The PDK used here is ASAP7 with modified .lib files: the timing, capacitance and power values were changed, while the .lef, .gds and wire RC files are unchanged. All results below are for the modified .lib, and differ from what the original PDK gives.

--- src/rtl/axi4l_reg_slice_if.sv ---
// AXI4-Lite channel types and the bus interface shared by both sides of the slice.
// aclk/aresetn are carried for completeness; this block clocks and resets from its own ports.
package axi4l_pkg;
  typedef logic [31:0] addr_t;
  typedef logic [31:0] data_t;
  typedef logic [3:0]  strb_t;
  typedef logic [1:0]  resp_t;
  typedef logic [2:0]  prot_t;

  typedef struct packed { addr_t addr; prot_t prot; } ax_t;
  typedef struct packed { data_t data; strb_t strb; } w_t;
  typedef struct packed { resp_t resp; }              b_t;
  typedef struct packed { data_t data; resp_t resp; } r_t;
endpackage

interface axi4l_if;
  import axi4l_pkg::*;

  logic  aclk;
  logic  aresetn;

  addr_t awaddr;  prot_t awprot;  logic awvalid;  logic awready;
  data_t wdata;   strb_t wstrb;   logic wvalid;   logic wready;
  resp_t bresp;                   logic bvalid;   logic bready;
  addr_t araddr;  prot_t arprot;  logic arvalid;  logic arready;
  data_t rdata;   resp_t rresp;   logic rvalid;   logic rready;

  modport master (
    input  aclk, aresetn,
    output awaddr, awprot, awvalid, input awready,
    output wdata, wstrb, wvalid,    input wready,
    input  bresp, bvalid,           output bready,
    output araddr, arprot, arvalid, input arready,
    input  rdata, rresp, rvalid,    output rready
  );

  modport slave (
    input  aclk, aresetn,
    input  awaddr, awprot, awvalid, output awready,
    input  wdata, wstrb, wvalid,    output wready,
    output bresp, bvalid,           input bready,
    input  araddr, arprot, arvalid, output arready,
    output rdata, rresp, rvalid,    input rready
  );
endinterface

--- src/rtl/axi4l_reg_slice.sv ---
// AXI4-Lite register slice, one skid buffer (or wire) per channel; 1 cycle latency per registered channel.
// Source ready is a flop (= skid empty), so sink backpressure never reaches the source combinationally.
module axi4l_skid #(
  parameter int W   = 1,
  parameter bit REG = 1'b1
) (
  input  logic         clk,
  input  logic         rst,
  input  logic         in_vld,
  output logic         in_rdy,
  input  logic [W-1:0] in_dat,
  output logic         out_vld,
  input  logic         out_rdy,
  output logic [W-1:0] out_dat
);
  typedef enum logic [1:0] {EMPTY, HALF, FULL} state_e;

  generate
    if (REG) begin : g_reg
      state_e         state_q, state_d;
      logic           rdy_q;
      logic [W-1:0]   out_q, skid_q;
      logic           in_fire, out_fire;
      logic           load_out, load_skid, skid_to_out;

      assign in_rdy   = rdy_q;
      assign out_vld  = (state_q != EMPTY);
      assign out_dat  = out_q;
      assign in_fire  = in_vld & rdy_q;
      assign out_fire = out_vld & out_rdy;

      always_ff @(posedge clk or posedge rst) begin
        if (rst) begin
          state_q <= EMPTY;
          rdy_q   <= 1'b0;
          out_q   <= '0;
          skid_q  <= '0;
        end else begin
          state_q <= state_d;
          rdy_q   <= (state_d != FULL);
          if (load_out)         out_q <= in_dat;
          else if (skid_to_out) out_q <= skid_q;
          if (load_skid)        skid_q <= in_dat;
        end
      end

      always_comb begin
        state_d     = state_q;
        load_out    = 1'b0;
        load_skid   = 1'b0;
        skid_to_out = 1'b0;
        case (state_q)
          EMPTY: if (in_fire) begin
            state_d  = HALF;
            load_out = 1'b1;
          end
          HALF: begin
            if (in_fire && out_fire) begin
              load_out = 1'b1;
            end else if (in_fire) begin
              state_d   = FULL;
              load_skid = 1'b1;
            end else if (out_fire) begin
              state_d = EMPTY;
            end
          end
          FULL: if (out_fire) begin
            state_d     = HALF;
            skid_to_out = 1'b1;
          end
          default: state_d = EMPTY;
        endcase
      end
    end else begin : g_pass
      logic unused_clk_rst;
      assign unused_clk_rst = clk ^ rst;
      assign out_vld = in_vld;
      assign in_rdy  = out_rdy;
      assign out_dat = in_dat;
    end
  endgenerate
endmodule

module axi4l_reg_slice
  import axi4l_pkg::*;
#(
  parameter bit AW_REG = 1'b1,
  parameter bit W_REG  = 1'b1,
  parameter bit B_REG  = 1'b1,
  parameter bit AR_REG = 1'b1,
  parameter bit R_REG  = 1'b1
) (
  input  logic    clk,
  input  logic    rst,
  axi4l_if.slave  s_axi,
  axi4l_if.master m_axi
);
  ax_t aw_in, aw_out, ar_in, ar_out;
  w_t  w_in, w_out;
  b_t  b_in, b_out;
  r_t  r_in, r_out;

  logic unused_if_clk_rst;
  assign unused_if_clk_rst = ^{s_axi.aclk, s_axi.aresetn, m_axi.aclk, m_axi.aresetn};

  assign aw_in.addr = s_axi.awaddr;
  assign aw_in.prot = s_axi.awprot;
  assign m_axi.awaddr = aw_out.addr;
  assign m_axi.awprot = aw_out.prot;

  assign w_in.data = s_axi.wdata;
  assign w_in.strb = s_axi.wstrb;
  assign m_axi.wdata = w_out.data;
  assign m_axi.wstrb = w_out.strb;

  assign b_in.resp   = m_axi.bresp;
  assign s_axi.bresp = b_out.resp;

  assign ar_in.addr = s_axi.araddr;
  assign ar_in.prot = s_axi.arprot;
  assign m_axi.araddr = ar_out.addr;
  assign m_axi.arprot = ar_out.prot;

  assign r_in.data = m_axi.rdata;
  assign r_in.resp = m_axi.rresp;
  assign s_axi.rdata = r_out.data;
  assign s_axi.rresp = r_out.resp;

  // Forward channels: s_axi -> m_axi
  axi4l_skid #(.W($bits(ax_t)), .REG(AW_REG)) u_aw (
    .clk(clk), .rst(rst),
    .in_vld(s_axi.awvalid), .in_rdy(s_axi.awready), .in_dat(aw_in),
    .out_vld(m_axi.awvalid), .out_rdy(m_axi.awready), .out_dat(aw_out)
  );
  axi4l_skid #(.W($bits(w_t)), .REG(W_REG)) u_w (
    .clk(clk), .rst(rst),
    .in_vld(s_axi.wvalid), .in_rdy(s_axi.wready), .in_dat(w_in),
    .out_vld(m_axi.wvalid), .out_rdy(m_axi.wready), .out_dat(w_out)
  );
  axi4l_skid #(.W($bits(ax_t)), .REG(AR_REG)) u_ar (
    .clk(clk), .rst(rst),
    .in_vld(s_axi.arvalid), .in_rdy(s_axi.arready), .in_dat(ar_in),
    .out_vld(m_axi.arvalid), .out_rdy(m_axi.arready), .out_dat(ar_out)
  );

  // Reverse channels: m_axi -> s_axi
  axi4l_skid #(.W($bits(b_t)), .REG(B_REG)) u_b (
    .clk(clk), .rst(rst),
    .in_vld(m_axi.bvalid), .in_rdy(m_axi.bready), .in_dat(b_in),
    .out_vld(s_axi.bvalid), .out_rdy(s_axi.bready), .out_dat(b_out)
  );
  axi4l_skid #(.W($bits(r_t)), .REG(R_REG)) u_r (
    .clk(clk), .rst(rst),
    .in_vld(m_axi.rvalid), .in_rdy(m_axi.rready), .in_dat(r_in),
    .out_vld(s_axi.rvalid), .out_rdy(s_axi.rready), .out_dat(r_out)
  );
endmodule

--- src/flat_wrapper.sv ---
// flat-port wrapper written by rule: the top's interface ports become plain ports
module axi4l_reg_slice_flat import axi4l_pkg::*;
#(
  parameter bit AW_REG = 1'b1,
  parameter bit W_REG  = 1'b1,
  parameter bit B_REG  = 1'b1,
  parameter bit AR_REG = 1'b1,
  parameter bit R_REG  = 1'b1
)
  (clk, rst, s_axi_aclk, s_axi_aresetn, s_axi_awaddr, s_axi_awprot, s_axi_awvalid, s_axi_awready, s_axi_wdata, s_axi_wstrb, s_axi_wvalid, s_axi_wready, s_axi_bresp, s_axi_bvalid, s_axi_bready, s_axi_araddr, s_axi_arprot, s_axi_arvalid, s_axi_arready, s_axi_rdata, s_axi_rresp, s_axi_rvalid, s_axi_rready, m_axi_aclk, m_axi_aresetn, m_axi_awaddr, m_axi_awprot, m_axi_awvalid, m_axi_awready, m_axi_wdata, m_axi_wstrb, m_axi_wvalid, m_axi_wready, m_axi_bresp, m_axi_bvalid, m_axi_bready, m_axi_araddr, m_axi_arprot, m_axi_arvalid, m_axi_arready, m_axi_rdata, m_axi_rresp, m_axi_rvalid, m_axi_rready);
  axi4l_if s_axi_i ();
  axi4l_if m_axi_i ();
  input  logic clk;
  input  logic rst;
  input wire logic [$bits(s_axi_i.aclk)-1:0] s_axi_aclk;
  input wire logic [$bits(s_axi_i.aresetn)-1:0] s_axi_aresetn;
  input wire logic [$bits(s_axi_i.awaddr)-1:0] s_axi_awaddr;
  input wire logic [$bits(s_axi_i.awprot)-1:0] s_axi_awprot;
  input wire logic [$bits(s_axi_i.awvalid)-1:0] s_axi_awvalid;
  output wire logic [$bits(s_axi_i.awready)-1:0] s_axi_awready;
  input wire logic [$bits(s_axi_i.wdata)-1:0] s_axi_wdata;
  input wire logic [$bits(s_axi_i.wstrb)-1:0] s_axi_wstrb;
  input wire logic [$bits(s_axi_i.wvalid)-1:0] s_axi_wvalid;
  output wire logic [$bits(s_axi_i.wready)-1:0] s_axi_wready;
  output wire logic [$bits(s_axi_i.bresp)-1:0] s_axi_bresp;
  output wire logic [$bits(s_axi_i.bvalid)-1:0] s_axi_bvalid;
  input wire logic [$bits(s_axi_i.bready)-1:0] s_axi_bready;
  input wire logic [$bits(s_axi_i.araddr)-1:0] s_axi_araddr;
  input wire logic [$bits(s_axi_i.arprot)-1:0] s_axi_arprot;
  input wire logic [$bits(s_axi_i.arvalid)-1:0] s_axi_arvalid;
  output wire logic [$bits(s_axi_i.arready)-1:0] s_axi_arready;
  output wire logic [$bits(s_axi_i.rdata)-1:0] s_axi_rdata;
  output wire logic [$bits(s_axi_i.rresp)-1:0] s_axi_rresp;
  output wire logic [$bits(s_axi_i.rvalid)-1:0] s_axi_rvalid;
  input wire logic [$bits(s_axi_i.rready)-1:0] s_axi_rready;
  input wire logic [$bits(m_axi_i.aclk)-1:0] m_axi_aclk;
  input wire logic [$bits(m_axi_i.aresetn)-1:0] m_axi_aresetn;
  output wire logic [$bits(m_axi_i.awaddr)-1:0] m_axi_awaddr;
  output wire logic [$bits(m_axi_i.awprot)-1:0] m_axi_awprot;
  output wire logic [$bits(m_axi_i.awvalid)-1:0] m_axi_awvalid;
  input wire logic [$bits(m_axi_i.awready)-1:0] m_axi_awready;
  output wire logic [$bits(m_axi_i.wdata)-1:0] m_axi_wdata;
  output wire logic [$bits(m_axi_i.wstrb)-1:0] m_axi_wstrb;
  output wire logic [$bits(m_axi_i.wvalid)-1:0] m_axi_wvalid;
  input wire logic [$bits(m_axi_i.wready)-1:0] m_axi_wready;
  input wire logic [$bits(m_axi_i.bresp)-1:0] m_axi_bresp;
  input wire logic [$bits(m_axi_i.bvalid)-1:0] m_axi_bvalid;
  output wire logic [$bits(m_axi_i.bready)-1:0] m_axi_bready;
  output wire logic [$bits(m_axi_i.araddr)-1:0] m_axi_araddr;
  output wire logic [$bits(m_axi_i.arprot)-1:0] m_axi_arprot;
  output wire logic [$bits(m_axi_i.arvalid)-1:0] m_axi_arvalid;
  input wire logic [$bits(m_axi_i.arready)-1:0] m_axi_arready;
  input wire logic [$bits(m_axi_i.rdata)-1:0] m_axi_rdata;
  input wire logic [$bits(m_axi_i.rresp)-1:0] m_axi_rresp;
  input wire logic [$bits(m_axi_i.rvalid)-1:0] m_axi_rvalid;
  output wire logic [$bits(m_axi_i.rready)-1:0] m_axi_rready;
  assign s_axi_i.aclk = s_axi_aclk;
  assign s_axi_i.aresetn = s_axi_aresetn;
  assign s_axi_i.awaddr = s_axi_awaddr;
  assign s_axi_i.awprot = s_axi_awprot;
  assign s_axi_i.awvalid = s_axi_awvalid;
  assign s_axi_awready = s_axi_i.awready;
  assign s_axi_i.wdata = s_axi_wdata;
  assign s_axi_i.wstrb = s_axi_wstrb;
  assign s_axi_i.wvalid = s_axi_wvalid;
  assign s_axi_wready = s_axi_i.wready;
  assign s_axi_bresp = s_axi_i.bresp;
  assign s_axi_bvalid = s_axi_i.bvalid;
  assign s_axi_i.bready = s_axi_bready;
  assign s_axi_i.araddr = s_axi_araddr;
  assign s_axi_i.arprot = s_axi_arprot;
  assign s_axi_i.arvalid = s_axi_arvalid;
  assign s_axi_arready = s_axi_i.arready;
  assign s_axi_rdata = s_axi_i.rdata;
  assign s_axi_rresp = s_axi_i.rresp;
  assign s_axi_rvalid = s_axi_i.rvalid;
  assign s_axi_i.rready = s_axi_rready;
  assign m_axi_i.aclk = m_axi_aclk;
  assign m_axi_i.aresetn = m_axi_aresetn;
  assign m_axi_awaddr = m_axi_i.awaddr;
  assign m_axi_awprot = m_axi_i.awprot;
  assign m_axi_awvalid = m_axi_i.awvalid;
  assign m_axi_i.awready = m_axi_awready;
  assign m_axi_wdata = m_axi_i.wdata;
  assign m_axi_wstrb = m_axi_i.wstrb;
  assign m_axi_wvalid = m_axi_i.wvalid;
  assign m_axi_i.wready = m_axi_wready;
  assign m_axi_i.bresp = m_axi_bresp;
  assign m_axi_i.bvalid = m_axi_bvalid;
  assign m_axi_bready = m_axi_i.bready;
  assign m_axi_araddr = m_axi_i.araddr;
  assign m_axi_arprot = m_axi_i.arprot;
  assign m_axi_arvalid = m_axi_i.arvalid;
  assign m_axi_i.arready = m_axi_arready;
  assign m_axi_i.rdata = m_axi_rdata;
  assign m_axi_i.rresp = m_axi_rresp;
  assign m_axi_i.rvalid = m_axi_rvalid;
  assign m_axi_rready = m_axi_i.rready;
  axi4l_reg_slice #(.AW_REG(AW_REG), .W_REG(W_REG), .B_REG(B_REG), .AR_REG(AR_REG), .R_REG(R_REG)) u_core (.clk(clk), .rst(rst), .s_axi(s_axi_i), .m_axi(m_axi_i));
endmodule
--- config.mk ---
export PLATFORM = asap7
export DESIGN_NAME = axi4l_reg_slice_flat
export DESIGN_NICKNAME = d
export VERILOG_FILES = /design/src/rtl/axi4l_reg_slice_if.sv /design/src/rtl/axi4l_reg_slice.sv /design/src/flat_wrapper.sv
export SDC_FILE = /design/constraint.sdc
export NUM_CORES = 1
export LEC_CHECK = 0
export ABC_AREA = 0
export BUFFER_PORTS_ARGS = -buffer_cell BUFx4_ASAP7_75t_R
export CORE_MARGIN = 2.5
export CORE_UTILIZATION = 58
export CORNER = TC
export CTS_CLUSTER_DIAMETER = 25
export DETAILED_ROUTE_END_ITERATION = 6
export GPL_TIMING_DRIVEN = 0
export PLACE_DENSITY_LB_ADDON = 0.08
export RECOVER_POWER = 100
export SLEW_MARGIN = 10
export SYNTH_ARGS = -nofsm -noshare
export SYNTH_HDL_FRONTEND = slang
export SYNTH_SLANG_ARGS = --single-unit
export TC_NLDM_LIB_FILES = /design/modified/asap7sc7p5t_AO_RVT_TT_nldm_211120.lib /design/modified/asap7sc7p5t_INVBUF_RVT_TT_nldm_220122.lib /design/modified/asap7sc7p5t_OA_RVT_TT_nldm_211120.lib /design/modified/asap7sc7p5t_SIMPLE_RVT_TT_nldm_211120.lib /design/modified/asap7sc7p5t_SEQ_RVT_TT_nldm_220123.lib
export TNS_END_PERCENT = 100
--- constraint.sdc ---
# times in ps, capacitances in fF
create_clock -name clk -period 3340 [get_ports clk]
set_input_delay 668 -clock clk [delete_from_list [all_inputs] [get_ports clk]]
set_output_delay 668 -clock clk [all_outputs]
set_load 0.5 [all_outputs]
--- asap7_excerpts/config.mk ---
# From asap7/config.mk (excerpt)
# A value set with ?= is a default, which the design's own settings replace.
export DONT_USE_CELLS          = *x1p*_ASAP7* *xp*_ASAP7*
export DONT_USE_CELLS          += SDF* ICG*
export PLACE_DENSITY ?= 0.60
export MIN_ROUTING_LAYER       ?= M2
export MIN_CLK_ROUTING_LAYER   ?= M4
export MAX_ROUTING_LAYER       ?= M7
--- asap7_excerpts/tech.lef ---
# From asap7/lef/asap7_tech_1x_201209.lef (excerpt)
LAYER M2
  TYPE ROUTING ;
  DIRECTION HORIZONTAL ;
  WIDTH 0.018 ;
  PITCH 0.045 0.036 ;
END M2
LAYER M3
  TYPE ROUTING ;
  DIRECTION VERTICAL ;
  PITCH 0.036 ;
  WIDTH 0.018 ;
END M3
LAYER M4
  TYPE ROUTING ;
  DIRECTION HORIZONTAL ;
  PITCH 0.048 ;
  WIDTH 0.024 ;
END M4
LAYER M5
  TYPE ROUTING ;
  DIRECTION VERTICAL ;
  PITCH 0.048 ;
  WIDTH 0.024 ;
END M5
LAYER M6
  TYPE ROUTING ;
  DIRECTION HORIZONTAL ;
  PITCH 0.064 ;
  WIDTH 0.032 ;
END M6
LAYER M7
  TYPE ROUTING ;
  DIRECTION VERTICAL ;
  PITCH 0.064 ;
  WIDTH 0.032 ;
  TYPE ROUTING ;
  DIRECTION VERTICAL ;
END M7
# From asap7/lef/asap7sc7p5t_28_R_1x_220121a.lef (excerpt)
SITE asap7sc7p5t
  CLASS CORE ;
  SIZE 0.054 BY 0.270 ;
END asap7sc7p5t
--- asap7_excerpts/setRC.tcl ---
# From asap7/setRC.tcl (excerpt)
# Resistance in kohm and capacitance in fF, per um of wire. Final timing uses extracted values instead.
set_layer_rc -layer M2 -resistance 4.62311E-02 -capacitance 1.84542E-01
set_layer_rc -layer M3 -resistance 3.63251E-02 -capacitance 1.53955E-01
set_layer_rc -layer M4 -resistance 2.03083E-02 -capacitance 1.89434E-01
set_layer_rc -layer M5 -resistance 1.93005E-02 -capacitance 1.71593E-01
set_layer_rc -layer M6 -resistance 1.18619E-02 -capacitance 1.76146E-01
set_layer_rc -layer M7 -resistance 1.25311E-02 -capacitance 1.47030E-01
set_wire_rc -signal -resistance 3.23151E-02 -capacitance 1.73323E-01
set_wire_rc -clock -resistance 5.13971E-02 -capacitance 1.44549E-01
--- asap7_excerpts/modified/cells.lib ---
/* modified .lib (not the original values) */
/* An excerpt, not the whole library; the values are the modified ones that the flow read. Cells:
   for some kinds of gate, the type with the most instances after synthesis (run 1). It also covers
   part of the worst setup path after synthesis (run 1). Some of that path's arcs have their delay
   table, with only the index points near the path's slews and loads. Where several tables fit an
   arc's edges, the slowest sets its delay; tables that set no delay on this path are left out.
   Further tables are examples, with their first few index points only. All files have the units and
   conditions of the first. Everything else is left out. */
/* /design/modified/asap7sc7p5t_AO_RVT_TT_nldm_211120.lib (modified) */
library (asap7sc7p5t_AO_RVT_TT_nldm_211120) {
  delay_model : table_lookup;
  capacitive_load_unit (1,ff);
  leakage_power_unit : "1pW";
  time_unit : "1ps";
  voltage_unit : "1V";
  nom_voltage : 0.7;
  lu_table_template (delay_template_7x7_x1) {
    variable_1 : input_net_transition;
    variable_2 : total_output_net_capacitance;
  }
  cell (AO21x1_ASAP7_75t_R) {
    area : 0.08748;
    leakage_power () {
      value : 138.32;
    }
    pin (Y) {
      direction : output;
      function : "(A1 * A2) + (B)";
      timing () {
        related_pin : "A1";
        timing_sense : positive_unate;
        timing_type : combinational;
        cell_rise (delay_template_7x7_x1) {
          index_1 ("5, 10, 20");
          index_2 ("0.72, 1.44, 2.88");
          values ( \
            "19.3528, 23.1512, 30.0534", \
            "20.6387, 24.4353, 31.3312", \
            "23.0008, 26.8014, 33.7113" \
          );
        }
      }
    }
    pin (A1) {
      direction : input;
      capacitance : 0.428139;
      rise_capacitance : 0.428139;
      fall_capacitance : 0.421559;
    }
    pin (A2) {
      direction : input;
      capacitance : 0.438915;
      rise_capacitance : 0.438915;
      fall_capacitance : 0.4386;
    }
    pin (B) {
      direction : input;
      capacitance : 0.439467;
      rise_capacitance : 0.434673;
      fall_capacitance : 0.439467;
    }
  }
}
/* /design/modified/asap7sc7p5t_INVBUF_RVT_TT_nldm_220122.lib (modified) */
library (asap7sc7p5t_INVBUF_RVT_TT_nldm_211120) {
  lu_table_template (delay_template_7x7_x1) {
    variable_1 : input_net_transition;
    variable_2 : total_output_net_capacitance;
  }
  cell (BUFx2_ASAP7_75t_R) {
    area : 0.0729;
    leakage_power () {
      value : 148.704;
    }
    pin (Y) {
      direction : output;
      function : "A";
    }
    pin (A) {
      direction : input;
      capacitance : 0.448794;
      rise_capacitance : 0.448794;
      fall_capacitance : 0.448753;
    }
  }
  cell (BUFx6f_ASAP7_75t_R) {
    area : 0.1458;
    pin (Y) {
      direction : output;
      function : "A";
      timing () {
        related_pin : "A";
        timing_sense : positive_unate;
        timing_type : combinational;
        cell_fall (delay_template_7x7_x1) {
          index_1 ("5, 10, 20");
          index_2 ("2.88, 5.76, 11.52");
          values ( \
            "23.1495, 26.4323, 31.9216", \
            "25.8213, 29.1069, 34.6073", \
            "31.0402, 34.2792, 39.7802" \
          );
        }
      }
    }
    pin (A) {
      direction : input;
      capacitance : 1.01041;
      rise_capacitance : 1.00942;
      fall_capacitance : 1.01041;
    }
  }
  cell (INVx1_ASAP7_75t_R) {
    area : 0.04374;
    leakage_power () {
      value : 101.294;
    }
    pin (Y) {
      direction : output;
      function : "!A";
      timing () {
        related_pin : "A";
        timing_sense : negative_unate;
        timing_type : combinational;
        cell_rise (delay_template_7x7_x1) {
          index_1 ("5, 10, 20");
          index_2 ("0.72, 1.44");
          values ( \
            "10.4989, 14.9587", \
            "13.223, 17.6562", \
            "17.6217, 23.2083" \
          );
        }
      }
    }
    pin (A) {
      direction : input;
      capacitance : 0.619928;
      rise_capacitance : 0.619928;
      fall_capacitance : 0.619647;
    }
  }
}
/* /design/modified/asap7sc7p5t_OA_RVT_TT_nldm_211120.lib (modified) */
library (asap7sc7p5t_OA_RVT_TT_nldm_211120) {
  lu_table_template (delay_template_7x7_x1) {
    variable_1 : input_net_transition;
    variable_2 : total_output_net_capacitance;
  }
  power_lut_template (power_template_7x7_x1) {
    variable_1 : input_transition_time;
    variable_2 : total_output_net_capacitance;
  }
  cell (OA21x2_ASAP7_75t_R) {
    area : 0.10206;
    leakage_power () {
      value : 305.854;
    }
    pin (Y) {
      direction : output;
      function : "(A1 * B) + (A2 * B)";
      timing () {
        related_pin : "B";
        timing_sense : positive_unate;
        timing_type : combinational;
        when : "(A1 * !A2)";
        cell_rise (delay_template_7x7_x1) {
          index_1 ("20, 40, 80");
          index_2 ("1.44, 2.88");
          values ( \
            "39.8672, 45.666", \
            "46.2864, 52.1556", \
            "55.9205, 61.9494" \
          );
        }
      }
      internal_power () {
        related_pin : "B";
        when : "(!A1 * A2)";
        rise_power (power_template_7x7_x1) {
          index_1 ("5, 10, 20");
          index_2 ("1.44, 2.88, 5.76");
          values ( \
            "0.0978302, 0.102558, 0.107354", \
            "0.0957446, 0.10033, 0.105249", \
            "0.0933877, 0.0955103, 0.100853" \
          );
        }
      }
    }
    pin (A1) {
      direction : input;
      capacitance : 0.443747;
      rise_capacitance : 0.437716;
      fall_capacitance : 0.443747;
    }
    pin (A2) {
      direction : input;
      capacitance : 0.467913;
      rise_capacitance : 0.467139;
      fall_capacitance : 0.467913;
    }
    pin (B) {
      direction : input;
      capacitance : 0.458123;
      rise_capacitance : 0.458123;
      fall_capacitance : 0.452089;
    }
  }
}
/* /design/modified/asap7sc7p5t_SIMPLE_RVT_TT_nldm_211120.lib (modified) */
library (asap7sc7p5t_SIMPLE_RVT_TT_nldm_211120) {
  lu_table_template (delay_template_7x7_x1) {
    variable_1 : input_net_transition;
    variable_2 : total_output_net_capacitance;
  }
  power_lut_template (power_template_7x7_x1) {
    variable_1 : input_transition_time;
    variable_2 : total_output_net_capacitance;
  }
  cell (AND4x1_ASAP7_75t_R) {
    area : 0.10206;
    leakage_power () {
      value : 206.366;
    }
    pin (Y) {
      direction : output;
      function : "(A * B * C * D)";
      timing () {
        related_pin : "A";
        timing_sense : positive_unate;
        timing_type : combinational;
        cell_rise (delay_template_7x7_x1) {
          index_1 ("5, 10");
          index_2 ("0.72, 1.44");
          values ( \
            "26.9445, 31.1649", \
            "28.0994, 32.3558" \
          );
        }
      }
    }
    pin (A) {
      direction : input;
      capacitance : 0.630297;
      rise_capacitance : 0.629071;
      fall_capacitance : 0.630297;
    }
    pin (B) {
      direction : input;
      capacitance : 0.585672;
      rise_capacitance : 0.585672;
      fall_capacitance : 0.573639;
    }
    pin (C) {
      direction : input;
      capacitance : 0.582262;
      rise_capacitance : 0.582262;
      fall_capacitance : 0.568255;
    }
    pin (D) {
      direction : input;
      capacitance : 0.601846;
      rise_capacitance : 0.601846;
      fall_capacitance : 0.58809;
    }
  }
  cell (NAND2x1_ASAP7_75t_R) {
    area : 0.08748;
    leakage_power () {
      value : 142.327;
    }
    pin (Y) {
      direction : output;
      function : "(!A) + (!B)";
      timing () {
        related_pin : "B";
        timing_sense : negative_unate;
        timing_type : combinational;
        cell_rise (delay_template_7x7_x1) {
          index_1 ("20, 40, 80");
          index_2 ("0.72, 1.44");
          values ( \
            "14.24, 17.9545", \
            "19.0202, 24.0882", \
            "25.8434, 32.8453" \
          );
        }
      }
      internal_power () {
        related_pin : "B";
        rise_power (power_template_7x7_x1) {
          index_1 ("5, 10");
          index_2 ("0.72, 1.44, 2.88");
          values ( \
            "0.141543, 0.147174, 0.151734", \
            "0.135975, 0.140386, 0.145489" \
          );
        }
      }
    }
    pin (A) {
      direction : input;
      capacitance : 0.990183;
      rise_capacitance : 0.990183;
      fall_capacitance : 0.953971;
    }
    pin (B) {
      direction : input;
      capacitance : 0.990331;
      rise_capacitance : 0.988843;
      fall_capacitance : 0.990331;
    }
  }
  cell (NOR2x2_ASAP7_75t_R) {
    area : 0.1458;
    leakage_power () {
      value : 336.458;
    }
    pin (Y) {
      direction : output;
      function : "(!A * !B)";
      timing () {
        related_pin : "A";
        timing_sense : negative_unate;
        timing_type : combinational;
        cell_rise (delay_template_7x7_x1) {
          index_1 ("5, 10, 20");
          index_2 ("1.44, 2.88, 5.76");
          values ( \
            "16.8703, 22.0444, 32.2243", \
            "19.5681, 24.7757, 35.0065", \
            "23.8236, 29.6403, 39.9483" \
          );
        }
      }
    }
    pin (A) {
      direction : input;
      capacitance : 2.06595;
      rise_capacitance : 1.99302;
      fall_capacitance : 2.06595;
    }
    pin (B) {
      direction : input;
      capacitance : 2.19439;
      rise_capacitance : 2.19439;
      fall_capacitance : 2.18657;
    }
  }
  cell (OR2x2_ASAP7_75t_R) {
    area : 0.08748;
    pin (Y) {
      direction : output;
      function : "(A) + (B)";
      timing () {
        related_pin : "B";
        timing_sense : positive_unate;
        timing_type : combinational;
        cell_fall (delay_template_7x7_x1) {
          index_1 ("10, 20");
          index_2 ("1.44, 2.88");
          values ( \
            "26.9905, 30.8252", \
            "30.6003, 34.4356" \
          );
        }
      }
    }
    pin (A) {
      direction : input;
      capacitance : 0.410441;
      rise_capacitance : 0.401321;
      fall_capacitance : 0.410441;
    }
    pin (B) {
      direction : input;
      capacitance : 0.421819;
      rise_capacitance : 0.421819;
      fall_capacitance : 0.420843;
    }
  }
  cell (OR4x1_ASAP7_75t_R) {
    area : 0.10206;
    leakage_power () {
      value : 133.24;
    }
    pin (Y) {
      direction : output;
      function : "(A) + (B) + (C) + (D)";
    }
    pin (A) {
      direction : input;
      capacitance : 0.482902;
      rise_capacitance : 0.482902;
      fall_capacitance : 0.479923;
    }
    pin (B) {
      direction : input;
      capacitance : 0.447003;
      rise_capacitance : 0.43827;
      fall_capacitance : 0.447003;
    }
    pin (C) {
      direction : input;
      capacitance : 0.443699;
      rise_capacitance : 0.434993;
      fall_capacitance : 0.443699;
    }
    pin (D) {
      direction : input;
      capacitance : 0.459458;
      rise_capacitance : 0.449382;
      fall_capacitance : 0.459458;
    }
  }
  cell (TIEHIx1_ASAP7_75t_R) {
    area : 0.04374;
    leakage_power () {
      value : 1.80628;
    }
    pin (H) {
      direction : output;
      function : "1";
    }
  }
  cell (XNOR2x2_ASAP7_75t_R) {
    area : 0.16038;
    leakage_power () {
      value : 342.979;
    }
    pin (Y) {
      direction : output;
      function : "(A * B) + (!A * !B)";
      timing () {
        related_pin : "A";
        timing_sense : positive_unate;
        timing_type : combinational;
        when : "B";
        cell_rise (delay_template_7x7_x1) {
          index_1 ("5, 10");
          index_2 ("1.44, 2.88");
          values ( \
            "39.5491, 46.2235", \
            "41.6343, 48.3079" \
          );
        }
      }
    }
    pin (A) {
      direction : input;
      capacitance : 0.836483;
      rise_capacitance : 0.832818;
      fall_capacitance : 0.836483;
    }
    pin (B) {
      direction : input;
      capacitance : 0.808699;
      rise_capacitance : 0.808699;
      fall_capacitance : 0.718762;
    }
  }
}
/* /design/modified/asap7sc7p5t_SEQ_RVT_TT_nldm_220123.lib (modified) */
library (asap7sc7p5t_SEQ_RVT_TT_nldm_220123) {
  lu_table_template (delay_template_7x7) {
    variable_1 : input_net_transition;
    variable_2 : total_output_net_capacitance;
  }
  power_lut_template (passive_power_template_7x1) {
    variable_1 : input_transition_time;
  }
  cell (DFFASRHQNx1_ASAP7_75t_R) {
    area : 0.37908;
    leakage_power () {
      value : 510.742;
    }
    pin (QN) {
      direction : output;
      function : "IQN";
      timing () {
        related_pin : "CLK";
        timing_sense : non_unate;
        timing_type : rising_edge;
        cell_rise (delay_template_7x7) {
          index_1 ("5, 10, 20");
          index_2 ("0.72, 1.44, 2.88");
          values ( \
            "102.059, 112.38, 129.353", \
            "105.491, 115.809, 132.793", \
            "112.169, 122.521, 139.487" \
          );
        }
      }
    }
    pin (CLK) {
      direction : input;
      capacitance : 0.467528;
      rise_capacitance : 0.467528;
      fall_capacitance : 0.465707;
      internal_power () {
        when : "(!D * !RESETN * !SETN * !QN)";
        rise_power (passive_power_template_7x1) {
          index_1 ("5, 10, 20");
          values ( \
            "0.162879, 0.161106, 0.158129" \
          );
        }
      }
    }
    pin (D) {
      direction : input;
      capacitance : 0.567296;
      rise_capacitance : 0.567296;
      fall_capacitance : 0.564343;
    }
    pin (RESETN) {
      direction : input;
      capacitance : 0.747188;
      rise_capacitance : 0.747188;
      fall_capacitance : 0.744697;
    }
    pin (SETN) {
      direction : input;
      capacitance : 1.09024;
      rise_capacitance : 1.08801;
      fall_capacitance : 1.09024;
    }
    ff (IQN,IQNN) {
      clear : "!SETN";
      clocked_on : "CLK";
      next_state : "!D";
      preset : "!RESETN";
    }
  }
}
The following results are with the modified .lib, not the original.
## Cells and area after synthesis (run 1), for the excerpt's cell types

Cells by type:

| cell | number | area of all instances (um2) |
|---|---|---|
| DFFASRHQNx1 | 299 | 113.345 |
| OA21x2 | 213 | 21.739 |
| INVx1 | 165 | 7.217 |
| NAND2x1 | 156 | 13.647 |
| AO21x1 | 147 | 12.860 |
| BUFx2 | 95 | 6.926 |
| AND4x1 | 76 | 7.757 |
| OR4x1 | 5 | 0.510 |
| OR2x2 | 5 | 0.437 |
| XNOR2x2 | 4 | 0.642 |
| BUFx6f | 3 | 0.437 |
| NOR2x2 | 1 | 0.146 |
| TIEHIx1 | 1 | 0.044 |
| types not in the excerpt (11) | 175 | 28.227 |
| all cells | 1,345 | 213.932 |

## Slew, load and delay along the worst setup path after synthesis (run 1)

Ideal clock, no wire load.

- Path kind: input -> register
- Arrival at the input port: 668.0 ps

Arc by arc:

| cell | arc | transitions | input transition (ps) | fanout | output load (fF) | cell delay (ps) |
|---|---|---|---|---|---|---|
| BUFx6f | A->Y | fall->fall | 0.0 | 10 | 5.86 | 23.9 |
| OR2x2 | B->Y | fall->fall | 16.6 | 3 | 1.88 | 30.5 |
| OR4x1 | D->Y | fall->fall | 15.1 | 1 | 1.01 | 45.1 |
| BUFx6f | A->Y | fall->fall | 18.6 | 6 | 4.45 | 32.1 |
| BUFx3 | A->Y | fall->fall | 14.4 | 10 | 9.90 | 44.8 |
| NAND2x1 | B->Y | fall->rise | 38.7 | 1 | 0.46 | 16.9 |
| OA21x2 | B->Y | rise->rise | 23.8 | 1 | 0.57 | 37.6 |

- Arrival: 898.8 ps
- Data required time: 3,293.8 ps
- Setup slack: 2,394.9 ps

The following results are with the modified .lib, not the original.
==> summary.txt, run 1 <==
Outcome
  • Status: finished, final reports clean

Clock tree
  • CTS Root Cell: BUFx4
  • CTS tree: built
  • Hold_buf cts: 0
  • CTS Buf Count: 41
  • Clock Path Buffers: 3
  • Max H-tree Level: 2
  • # Post-CTS Setup Buffers: 0
  • Worst-Skew Late Latency: 148 ps
  • Reg clk slew, reported paths: 21 ps
  • Post-CTS sizing: 0
  • Clock sink count: 299

Floorplan
  • Die area: 586 sq um
  • Ports: 310
  • Initial core utilization: 59.2%
  • Core area: 361 sq um
  • Rows: 70
  • Die Ht: 24.2 um
  • Die X-Extent: 24.2 um

Cells and area
  • # diodes: 0
  • Layout overhead on the synthesized area: 27.1%
  • # nets final: 2,161
  • FILL cells: 1,841
  • Share of cells above drive strength 1: 35.6%

Critical path
  • WP data arrival: 1469 ps
  • Req. time, crit path: 3532 ps
  • Critical path class: in2async
  • Crit path capture type: asynchronous set/reset pin
  • Crit path max fanout: 26
  • Worst setup SP type: primary input

Yosys
  • Main synth FF type: DFFASRHQNx1
  • Syn avg cell area: 0.159 sq um
  • Sequential share of the synthesized area: 53.0%
  • Async SR Flop Fraction: 100%
  • Cell Area, Synth: 214 sq um
  • Cells after synthesis: 1,345
  • YS warnings: 1
  • Seq cells post-synth: 299
  • Count of different cell masters after synthesis: 24

Power
  • Leakage: 0.263 uW
  • Power density over the cells: 1520 nW/um^2
  • Peak VDD IR: 0.435 mV

Routing
  • M3 wire length: 2.51 mm
  • Routed Antenna Nets: 0
  • Drt initial violations: 256
  • Via/cell ratio: 7.21
  • Drt drc: 0
  • DR pass1 iterations: 4
  • M2 wire length: 1.64 mm
  • Drt total wl: 5.38 mm
  • Via count: 15,600
  • WL M4: 825 um
  • Drt wl/cell: 2.49 um

STA
  • Slew headroom: 42.8%
  • Setup-failing EPs final: 0
  • Fin crit share: 38.2%
  • Final hold vios: 0
  • Fin. max-slew vios: 0
  • TNS Setup: 0 ps
  • Max Fclk: 0.783 GHz
  • Final Critical Period: 1277 ps
  • Clk_skew: 8.63 ps
  • Unrepaired setup endpoints after global routing: no
  • Final setup margin: 2063 ps
  • Worst-margin pin slew: 183 ps

Placed design
  • Number of port buffers: 304
  • DP Worst Slack: 2321 ps
  • GPL Wtd Cong: 0.578
  • Hpwl dp: 4.13 mm

Global route
  • First-pass GRT wire length: 8.20 mm
  • Grt total ovfl: 0
  • Pin count of the biggest net entering global routing: 29
  • Vias in the first global route: 14,800
  • Overall routing resource usage: 10.9%

Flow run
  • Total of max-cap violations: 0

Min path
  • Hold/Removal Path Class: reg2reg
[critical path, cell delays in order]
cell and delay (ps):
BUFx4 32, INVx1 57, BUFx2 115, BUFx2 119, BUFx2 103, BUFx2 112
BUFx2 116, BUFx2 117
[cell families (layout without fill, tap and decap cells)]
family                    count (synthesis)  in the layout  share of synthesized area [%]
other                                     1            299                         0.0204
and+or+nand+nor                         252            252                           11.0
AOI/OAI and AO/OA                       509            509                           28.2
DFF                                     299            299                           53.0
buffers and inverters                   280            661                           7.58
xor gates and xnor gates                  4              4                          0.300
[state kept, by name, summed over array words and instances, names as in the netlist]
name and flops:
u_core.u_w.g_reg.skid_q 36, u_core.u_ar.out_dat 35, u_core.u_ar.g_reg.skid_q 35, u_core.u_ar.in_rdy 1, u_core.u_ar.g_reg.state_q 2, u_core.u_r.g_reg.skid_q 34, u_core.u_aw.out_dat 35, u_core.u_b.g_reg.state_q 2
u_core.u_w.out_dat 36, u_core.u_r.out_dat 34, u_core.u_b.in_rdy 1, u_core.u_b.g_reg.skid_q 2, u_core.u_r.in_rdy 1, u_core.u_aw.in_rdy 1, u_core.u_b.out_dat 2, u_core.u_w.g_reg.state_q 2
u_core.u_aw.g_reg.skid_q 35, u_core.u_w.in_rdy 1, u_core.u_r.g_reg.state_q 2, u_core.u_aw.g_reg.state_q 2
[through the flow]
step	total power [uW]	cell area [sq um]	instances	util, %	hold slack, ps
2_1_floorplan	266	227	1643	-	124
3_5_place_dp	337	266	2100	73.7	126
3_3_place_gp	334	262	2087	72.5	126
5_1_grt	433	272	2164	75.2	131
6_report	413	272	2164	75.2	128
4_1_cts	417	276	2164	76.3	127
[Yosys cell counts, types with 4 or more instances]
master	number	share of area, %
DFFASRHQNx1	299	53
OA21x2	213	10
INVx1	165	3.4
NAND2x1	156	6.4
AO21x1	147	6.0
AOI211x1	142	12
BUFx2	95	3.2
AND4x1	76	3.6
BUFx3	15	0.61
OAI21x1	6	0.33
OR2x2	5	0.20
OR4x1	5	0.24
XNOR2x2	4	0.30
[cells in the final DEF, fill, tap and decap left out, types with 2 or more instances in the layout]
master / synthesis / routed
AOI211x1: 142 / 142
TIEHIx1: 1 / 299
AND4x1: 76 / 76
BUFx3: 15 / 2
NAND2x1: 156 / 156
AND2x2: 2 / 2
AO21x1: 147 / 147
NOR2x1: 1 / 2
BUFx6f: 3 / 5
BUFx4: 0 / 324
INVx1: 165 / 165
OA21x2: 213 / 213
OR2x2: 5 / 5
XNOR2x2: 4 / 4
BUFx2: 95 / 125
BUFx8: 0 / 38
DFFASRHQNx1: 299 / 299
OAI21x1: 6 / 6
INVx2: 1 / 2
OR4x1: 5 / 5
OR3x1: 3 / 3
NAND3x1: 2 / 2
[final cells by class]
type,instances,area (sq um),share of cell area (%)
sequential,299,113,41.7
multi-input combinational,765,84.3,31.0
timing repair buffer,317,32.0,11.8
tie,299,13.1,4.81
clock buffer,63,9.42,3.46
buffer,114,8.34,3.07
inverter,166,7.28,2.68
tap,140,4.08,1.50
clock inverter,1,0.0583,0.0215
[power by group]
| part | internal [uW] | switching (uW) | leakage (uW) |
|---|---|---|---|
| Combinational | 97.9 | 91.0 | 0.153 |
| Sequential | 110 | 33.5 | 0.0961 |
| Clock | 44.1 | 36.0 | 0.0137 |
[metal layers]
metal  vias to the layer above  global-route usage (%)  part of all wire [%]
M4                         258                    5.44                    15
M7                           -                       0                     0
M2                        8504                    22.2                    30
M1                        5609                       -                     -
M5                           0                    4.95                   7.5
M6                           0                       0                     0
M3                        1223                    21.0                    47
[worst paths after layout]
check | startpoint | cells after the start | to | slack [ps]
setup / recovery | rst | 8 | u_core.u_b.out_dat[0]$_DFFE_PP0P_ | 2063
hold / removal | u_core.u_aw.g_reg.skid_q[23]$_DFFE_PP0P_ | 2 | u_core.u_aw.out_dat[23]$_DFFE_PP0P_ | 128
setup reg to reg | u_core.u_w.g_reg.state_q[0]$_DFF_PP0_ | 5 | u_core.u_w.out_dat[14]$_DFFE_PP0P_ | 2833
hold reg to reg | u_core.u_aw.g_reg.skid_q[23]$_DFFE_PP0P_ | 2 | u_core.u_aw.out_dat[23]$_DFFE_PP0P_ | 128
max in group clk | u_core.u_r.g_reg.state_q[0]$_DFF_PP0_ | 4 | s_axi_rvalid | 2207
min in group asynchronous | rst | 2 | u_core.u_w.g_reg.skid_q[2]$_DFFE_PP0P_ | 526
(Power assumes the default switching activity.)
==> run 2, diff against run 1 <==
- CORE_UTILIZATION: 58 -> 57
- clock period: 3340 -> 1240 ps (I/O delays scaled with it)
The following results are with the modified .lib, not the original.
==> summary.txt, run 2 (same netlist as run 1, synthesis figures left out) <==
Power
  • Power density over the cells: 4140 nW/um^2
  • Peak VDD IR: 1.26 mV
  • Leakage: 0.266 uW

Floorplan
  • Rows: 71
  • Die Ht: 24.4 um
  • Core area: 371 sq um
  • Initial core utilization: 57.7%
  • Ports: 310
  • Die area: 594 sq um
  • Die X-Extent: 24.4 um

Critical path
  • Req. time, crit path: 1432 ps
  • Launch point of the worst path: rst
  • Worst setup SP type: primary input
  • Crit path capture type: asynchronous set/reset pin
  • Crit path capture: u_core.u_ar.out_dat[30]$_DFFE_PP0P_
  • Register-to-Register Path Depth: 5
  • CP delay by family, top: buffers and inverters
  • R2r setup slk: 732 ps
  • Crit path max fanout: 63
  • R2R Path Start: u_core.u_w.g_reg.state_q[0]$_DFF_PP0_
  • Worst path bufs/invs: 5
  • Critical path class: in2async
  • Most used cell, CP: BUFx16f
  • Worst path depth: 5
  • CP Cell Sequence: BUFx4 -> INVx1 -> BUFx2 -> BUFx16f -> BUFx16f
  • CP max stage delay: 323 ps
  • WP data arrival: 1123 ps
  • Worst flop-to-flop path endpoint: u_core.u_w.out_dat[12]$_DFFE_PP0P_
  • Slowest cell on the critical path: INVx1

STA
  • Fin. max-slew vios: 124
  • TNS Setup: 0 ps
  • Slew headroom: -143%
  • Unrepaired setup endpoints after global routing: no
  • Final Critical Period: 931 ps
  • Clk_skew: 9.11 ps
  • Worst-margin pin slew: 779 ps
  • Max Fclk: 1.07 GHz
  • Setup-failing EPs final: 0
  • Final hold vios: 0
  • Fin crit share: 75.1%

Cells and area
  • # nets final: 2,154
  • # diodes: 0
  • Share of cells above drive strength 1: 35.5%
  • Commonest non-fill, non-tap cell in the layout: BUFx4
  • Most frequent cells in the layout: BUFx4 (324), DFFASRHQNx1 (299), TIEHIx1 (299), OA21x2 (213), INVx1 (165)
  • Design area: 273 sq um
  • FILL cells: 1,911
  • Layout overhead on the synthesized area: 27.7%

Clock tree
  • Max H-tree Level: 2
  • CTS Root Cell: BUFx4
  • Clock Path Buffers: 3
  • Hold_buf cts: 0
  • Worst-Skew Late Latency: 151 ps
  • Reg clk slew, reported paths: 21 ps
  • Post-CTS sizing: 0
  • Clock sink count: 299
  • # Post-CTS Setup Buffers: 0
  • CTS Buf Count: 43
  • CTS tree: built

Routing
  • Routed Antenna Nets: 0
  • Drt wl/cell: 2.48 um
  • M2 wire length: 1.64 mm
  • M3 wire length: 2.53 mm
  • Drt drc: 0
  • Via count: 15,500
  • DR pass1 iterations: 4
  • WL M4: 834 um
  • Drt total wl: 5.38 mm
  • Via/cell ratio: 7.15
  • Drt initial violations: 330

Placed design
  • Post-DP Area: 264 sq um
  • Hpwl dp: 4.07 mm
  • Number of port buffers: 304
  • GPL Wtd Cong: 0.585

Global route
  • Grt total ovfl: 0
  • Vias in the first global route: 14,600
  • Overall routing resource usage: 10.8%
  • First-pass GRT wire length: 8.18 mm
  • Pin count of the biggest net entering global routing: 64

Outcome
  • Status: finished, violations left
  • Failing checks: max-capacitance violations, max-slew violations

Min path
  • Hold/Removal Path Class: in2reg
  • Hold path depth: 2

Flow run
  • Total of max-cap violations: 1
## run 2: changes by cell type in the layout (fill, tap and decap cells not counted)
cell     previous run  this run
INVx4               0         1
BUFx8              38        40
BUFx6f              5        11
BUFx2             125       112
BUFx16f             0         3
## run 2: worst min path at each step
stage	start	end	slack, ps
6_report	m_axi_awready	u_core.u_aw.g_reg.state_q[1]$_DFF_PP0_	118
5_1_grt	m_axi_awready	u_core.u_aw.g_reg.state_q[1]$_DFF_PP0_	102
4_1_cts	rst	u_core.u_w.g_reg.skid_q[20]$_DFFE_PP0P_	96
3_5_place_dp	u_core.u_r.g_reg.skid_q[2]$_DFFE_PP0P_	u_core.u_r.g_reg.skid_q[2]$_DFFE_PP0P_	127
3_3_place_gp	u_core.u_r.g_reg.skid_q[30]$_DFFE_PP0P_	u_core.u_r.g_reg.skid_q[30]$_DFFE_PP0P_	126
2_1_floorplan	u_core.u_r.g_reg.skid_q[25]$_DFFE_PP0P_	u_core.u_r.g_reg.skid_q[25]$_DFFE_PP0P_	124
## run 2: where the power goes
part	total, uW	switching, uW	internal [uW]
logic	509	245	264
clock network	233	101	132
registers	389	90.6	298
## run 2: final cells by class
class	instances	area [sq um]	area share [%]
plain buffers	114	8.41	3.08
clock buffers	70	10.5	3.84
clock inverters	2	0.146	0.0534
inverters	166	7.28	2.66
multi-input cells	765	84.3	30.8
flip-flops and latches	299	113	41.5
well taps	142	4.14	1.52
tie cells	299	13.1	4.79
repair buffers	308	32.1	11.7
## run 2: routing by layer
metal  part of all wire [%]  GRT usage (%)  vias up
M1                        -              -     5601
M2                       30           22.0     8451
M3                       47           21.0     1172
M4                       16           5.82      248
M5                      7.0           4.32        0
M6                        0              0        0
M7                        0              0        -
## run 2: per-stage QoR
| stage | power [uW] | hold WS, ps | util (%) | setup slack, ps | std cells |
|---|---|---|---|---|---|
| 5_1_grt | 1190 | 102 | 73.7 | 265 | 2165 |
| 3_3_place_gp | 897 | 126 | 70.7 | 206 | 2089 |
| 2_1_floorplan | 714 | 124 | - | 398 | 1643 |
| 4_1_cts | 1140 | 95.6 | 74.0 | 519 | 2165 |
| 3_5_place_dp | 905 | 127 | 71.1 | 640 | 2093 |
| 6_report | 1130 | 118 | 73.7 | 309 | 2165 |
==> run 3, diff against run 2 <==
- ABC_AREA: 0 -> 1
- CORE_UTILIZATION: 57 -> 54
- clock period: 1240 -> 790 ps (I/O delays scaled with it)
The following results are with the modified .lib, not the original.
==> summary.txt, run 3 <==
Outcome
  • Status: finished, violations left
  • Failing checks: max-slew violations

STA
  • TNS Setup: 0 ps
  • Final hold vios: 0
  • Worst-margin pin slew: 402 ps
  • Fin crit share: 79.9%
  • Max Fclk: 1.58 GHz
  • Setup-failing EPs final: 0
  • Final Critical Period: 631 ps
  • Fin. max-slew vios: 138
  • Unrepaired setup endpoints after global routing: no
  • Clk_skew: 12.0 ps
  • Slew headroom: -25.8%

Critical path
  • R2R Path Start: u_core.u_r.g_reg.state_q[1]$_DFF_PP0_
  • Crit path max fanout: 53
  • Worst setup SP type: primary input
  • CP Cell Sequence: BUFx4 -> INVx1 -> BUFx2 -> BUFx2
  • Most used cell, CP: BUFx2
  • CP delay by family, top: buffers and inverters
  • Critical path class: in2async
  • Worst path depth: 4
  • CP max stage delay: 208 ps
  • Register-to-Register Path Depth: 9
  • Worst path bufs/invs: 4
  • R2r setup slk: 205 ps
  • Crit path capture type: asynchronous set/reset pin
  • Worst flop-to-flop path endpoint: u_core.u_r.out_dat[5]$_DFFE_PP0P_
  • WP data arrival: 819 ps
  • Req. time, crit path: 978 ps
  • Slowest cell on the critical path: BUFx2

Power
  • Power density over the cells: 6500 nW/um^2
  • Net switching power: 1160 uW
  • Int Pwr: 1150 uW
  • Sw frac: 50.3%
  • Peak VDD IR: 1.87 mV
  • Seq pwr share: 24.9%
  • Power share of the combinational group: 60.3%
  • Total power: 2310 uW
  • Leakage: 0.329 uW
  • Clock power frac: 14.9%

Yosys
  • Count of different cell masters after synthesis: 20
  • Simple-gate share of the synthesized area: 45.8%
  • Cell Area, Synth: 297 sq um
  • Async SR Flop Fraction: 100%
  • YS warnings: 1
  • Syn avg cell area: 0.131 sq um
  • Sequential share of the synthesized area: 38.1%
  • XOR/XNOR Fraction of Synth Area: 0%
  • Synth top area share: 38.1%
  • Main synth FF type: DFFASRHQNx1
  • Most instantiated cells after synthesis: NAND2x1 (622), INVx1 (455), NAND3x1 (426)
  • Compound-Gate Fraction of Synth Area: 5.00%
  • Most numerous cell in the Yosys netlist: NAND2x1
  • Largest family of logic cells by synthesized area: simple AND/OR/NAND/NOR gates
  • Cells after synthesis: 2,266
  • Seq cells post-synth: 299
  • Adder-cell share of the synthesized area: 0%
  • Post-synth top area cell: DFFASRHQNx1
  • Top cells by area, synth: DFFASRHQNx1 (38%), NAND3x1 (23%), NAND2x1 (18%), INVx1 (6.7%), AO21x1 (4.2%)

Clock tree
  • CTS Buf Count: 21
  • Worst-Skew Late Latency: 135 ps
  • CTS Root Cell: BUFx8
  • CTS tree: built
  • # Post-CTS Setup Buffers: 0
  • Clock sink count: 299
  • Clock Path Buffers: 3
  • Hold_buf cts: 0
  • Reg clk slew, reported paths: 24 ps
  • Post-CTS sizing: 0
  • Max H-tree Level: 1

Routing
  • Via count: 20,400
  • Routed Antenna Nets: 0
  • Drt drc: 0
  • Drt wl/cell: 2.16 um
  • Drt total wl: 6.67 mm
  • Via/cell ratio: 6.63
  • Drt initial violations: 344
  • DR pass1 iterations: 4

Placed design
  • Hpwl dp: 5.24 mm
  • Number of port buffers: 305
  • GPL Wtd Cong: 0.567

Min path
  • Min-Delay Endpoint: u_core.u_aw.g_reg.skid_q[26]$_DFFE_PP0P_
  • Hold/Removal Path Class: in2reg
  • Hold path depth: 3
  • Hold_sp: s_axi_awaddr[23]

Global route
  • Grt total ovfl: 0
  • Overall routing resource usage: 9.71%
  • First-pass GRT wire length: 10.2 mm
  • Pin count of the biggest net entering global routing: 54
  • Vias in the first global route: 19,200

Floorplan
  • Die X-Extent: 28.5 um
  • Ports: 310
  • Die area: 810 sq um
  • Rows: 86
  • Core area: 543 sq um
  • Die Ht: 28.5 um
  • Initial core utilization: 54.7%

Cells and area
  • Layout overhead on the synthesized area: 19.4%
  • Share of cells above drive strength 1: 18.2%
  • # nets final: 3,056
  • Most frequent cells in the layout: NAND2x1 (625), INVx1 (459), NAND3x1 (426), BUFx4 (308)
  • FILL cells: 2,998
  • # diodes: 0
  • Commonest non-fill, non-tap cell in the layout: NAND2x1

Flow run
  • Total of max-cap violations: 0
run 3: worst max-delay path by stage:
stage               slack [ps]                                   from                                 endpoint
detailed placement         261                          m_axi_awready      u_core.u_aw.out_dat[34]$_DFFE_PP0P_
global route               123                                    rst       u_core.u_w.out_dat[21]$_DFFE_PP0P_
floorplan                   38                                    rst  u_core.u_ar.g_reg.skid_q[0]$_DFFE_PP0P_
CTS                        248  u_core.u_w.g_reg.state_q[1]$_DFF_PP0_                             m_axi_wvalid
global placement          -191                                    rst       u_core.u_w.out_dat[19]$_DFFE_PP0P_
finish                     159                                    rst       u_core.u_w.out_dat[21]$_DFFE_PP0P_
run 3: final cells by class:
class                      count  area, sq um  area share, %
clock inverter                 6        0.510          0.144
buffer                       166         12.2           3.44
sequential                   299          113           31.9
timing repair buffer         311         32.1           9.03
inverter                     459         20.1           5.66
clock buffer                  31         7.98           2.25
multi-input combinational   1341          151           42.4
tap                          172         5.02           1.41
tie                          299         13.1           3.69
run 3: power by group through the flow:
stage / Combinational (uW) / Clock, uW / Sequential [uW]
2_1_floorplan: 1060 / 0 / 571
3_3_place_gp: 1390 / 0 / 583
3_5_place_dp: 1400 / 0 / 584
4_1_cts: 1410 / 347 / 575
5_1_grt: 1470 / 361 / 587
6_report: 1390 / 343 / 574
run 3: cells by family after synthesis:
| logic type | count (synthesis) |
|---|---|
| buffers and inverters | 625 |
| AO/OA/AOI/OAI | 163 |
| other | 1 |
| AND/OR/NAND/NOR | 1178 |
| flip-flops | 299 |
run 3: tightest hold or removal path, cell delays in order:
cell     delay [ps]
BUFx4            33
NAND2x1          14
NAND2x1           9
run 3: metrics by stage:
stage	instance area, sq um	cells	hold WS [ps]	utilization (%)	setup WS [ps]
finish	355	3084	47.0	65.4	159
floorplan	310	2564	115	-	37.7
detailed placement	348	3047	117	64.2	261
global placement	346	3041	117	63.8	-191
CTS	357	3084	19.2	65.7	248
global route	355	3084	39.2	65.4	123
run 3: metal layers:
layer  up-vias  wire (um)  GRT usage (%)
M2       11200       2360           21.3
M1        7958          -              -
M4         208        746           3.26
M5           4        313           2.55
M3        1103       3260           20.1
M7           -          0              0
M6           2          0              0
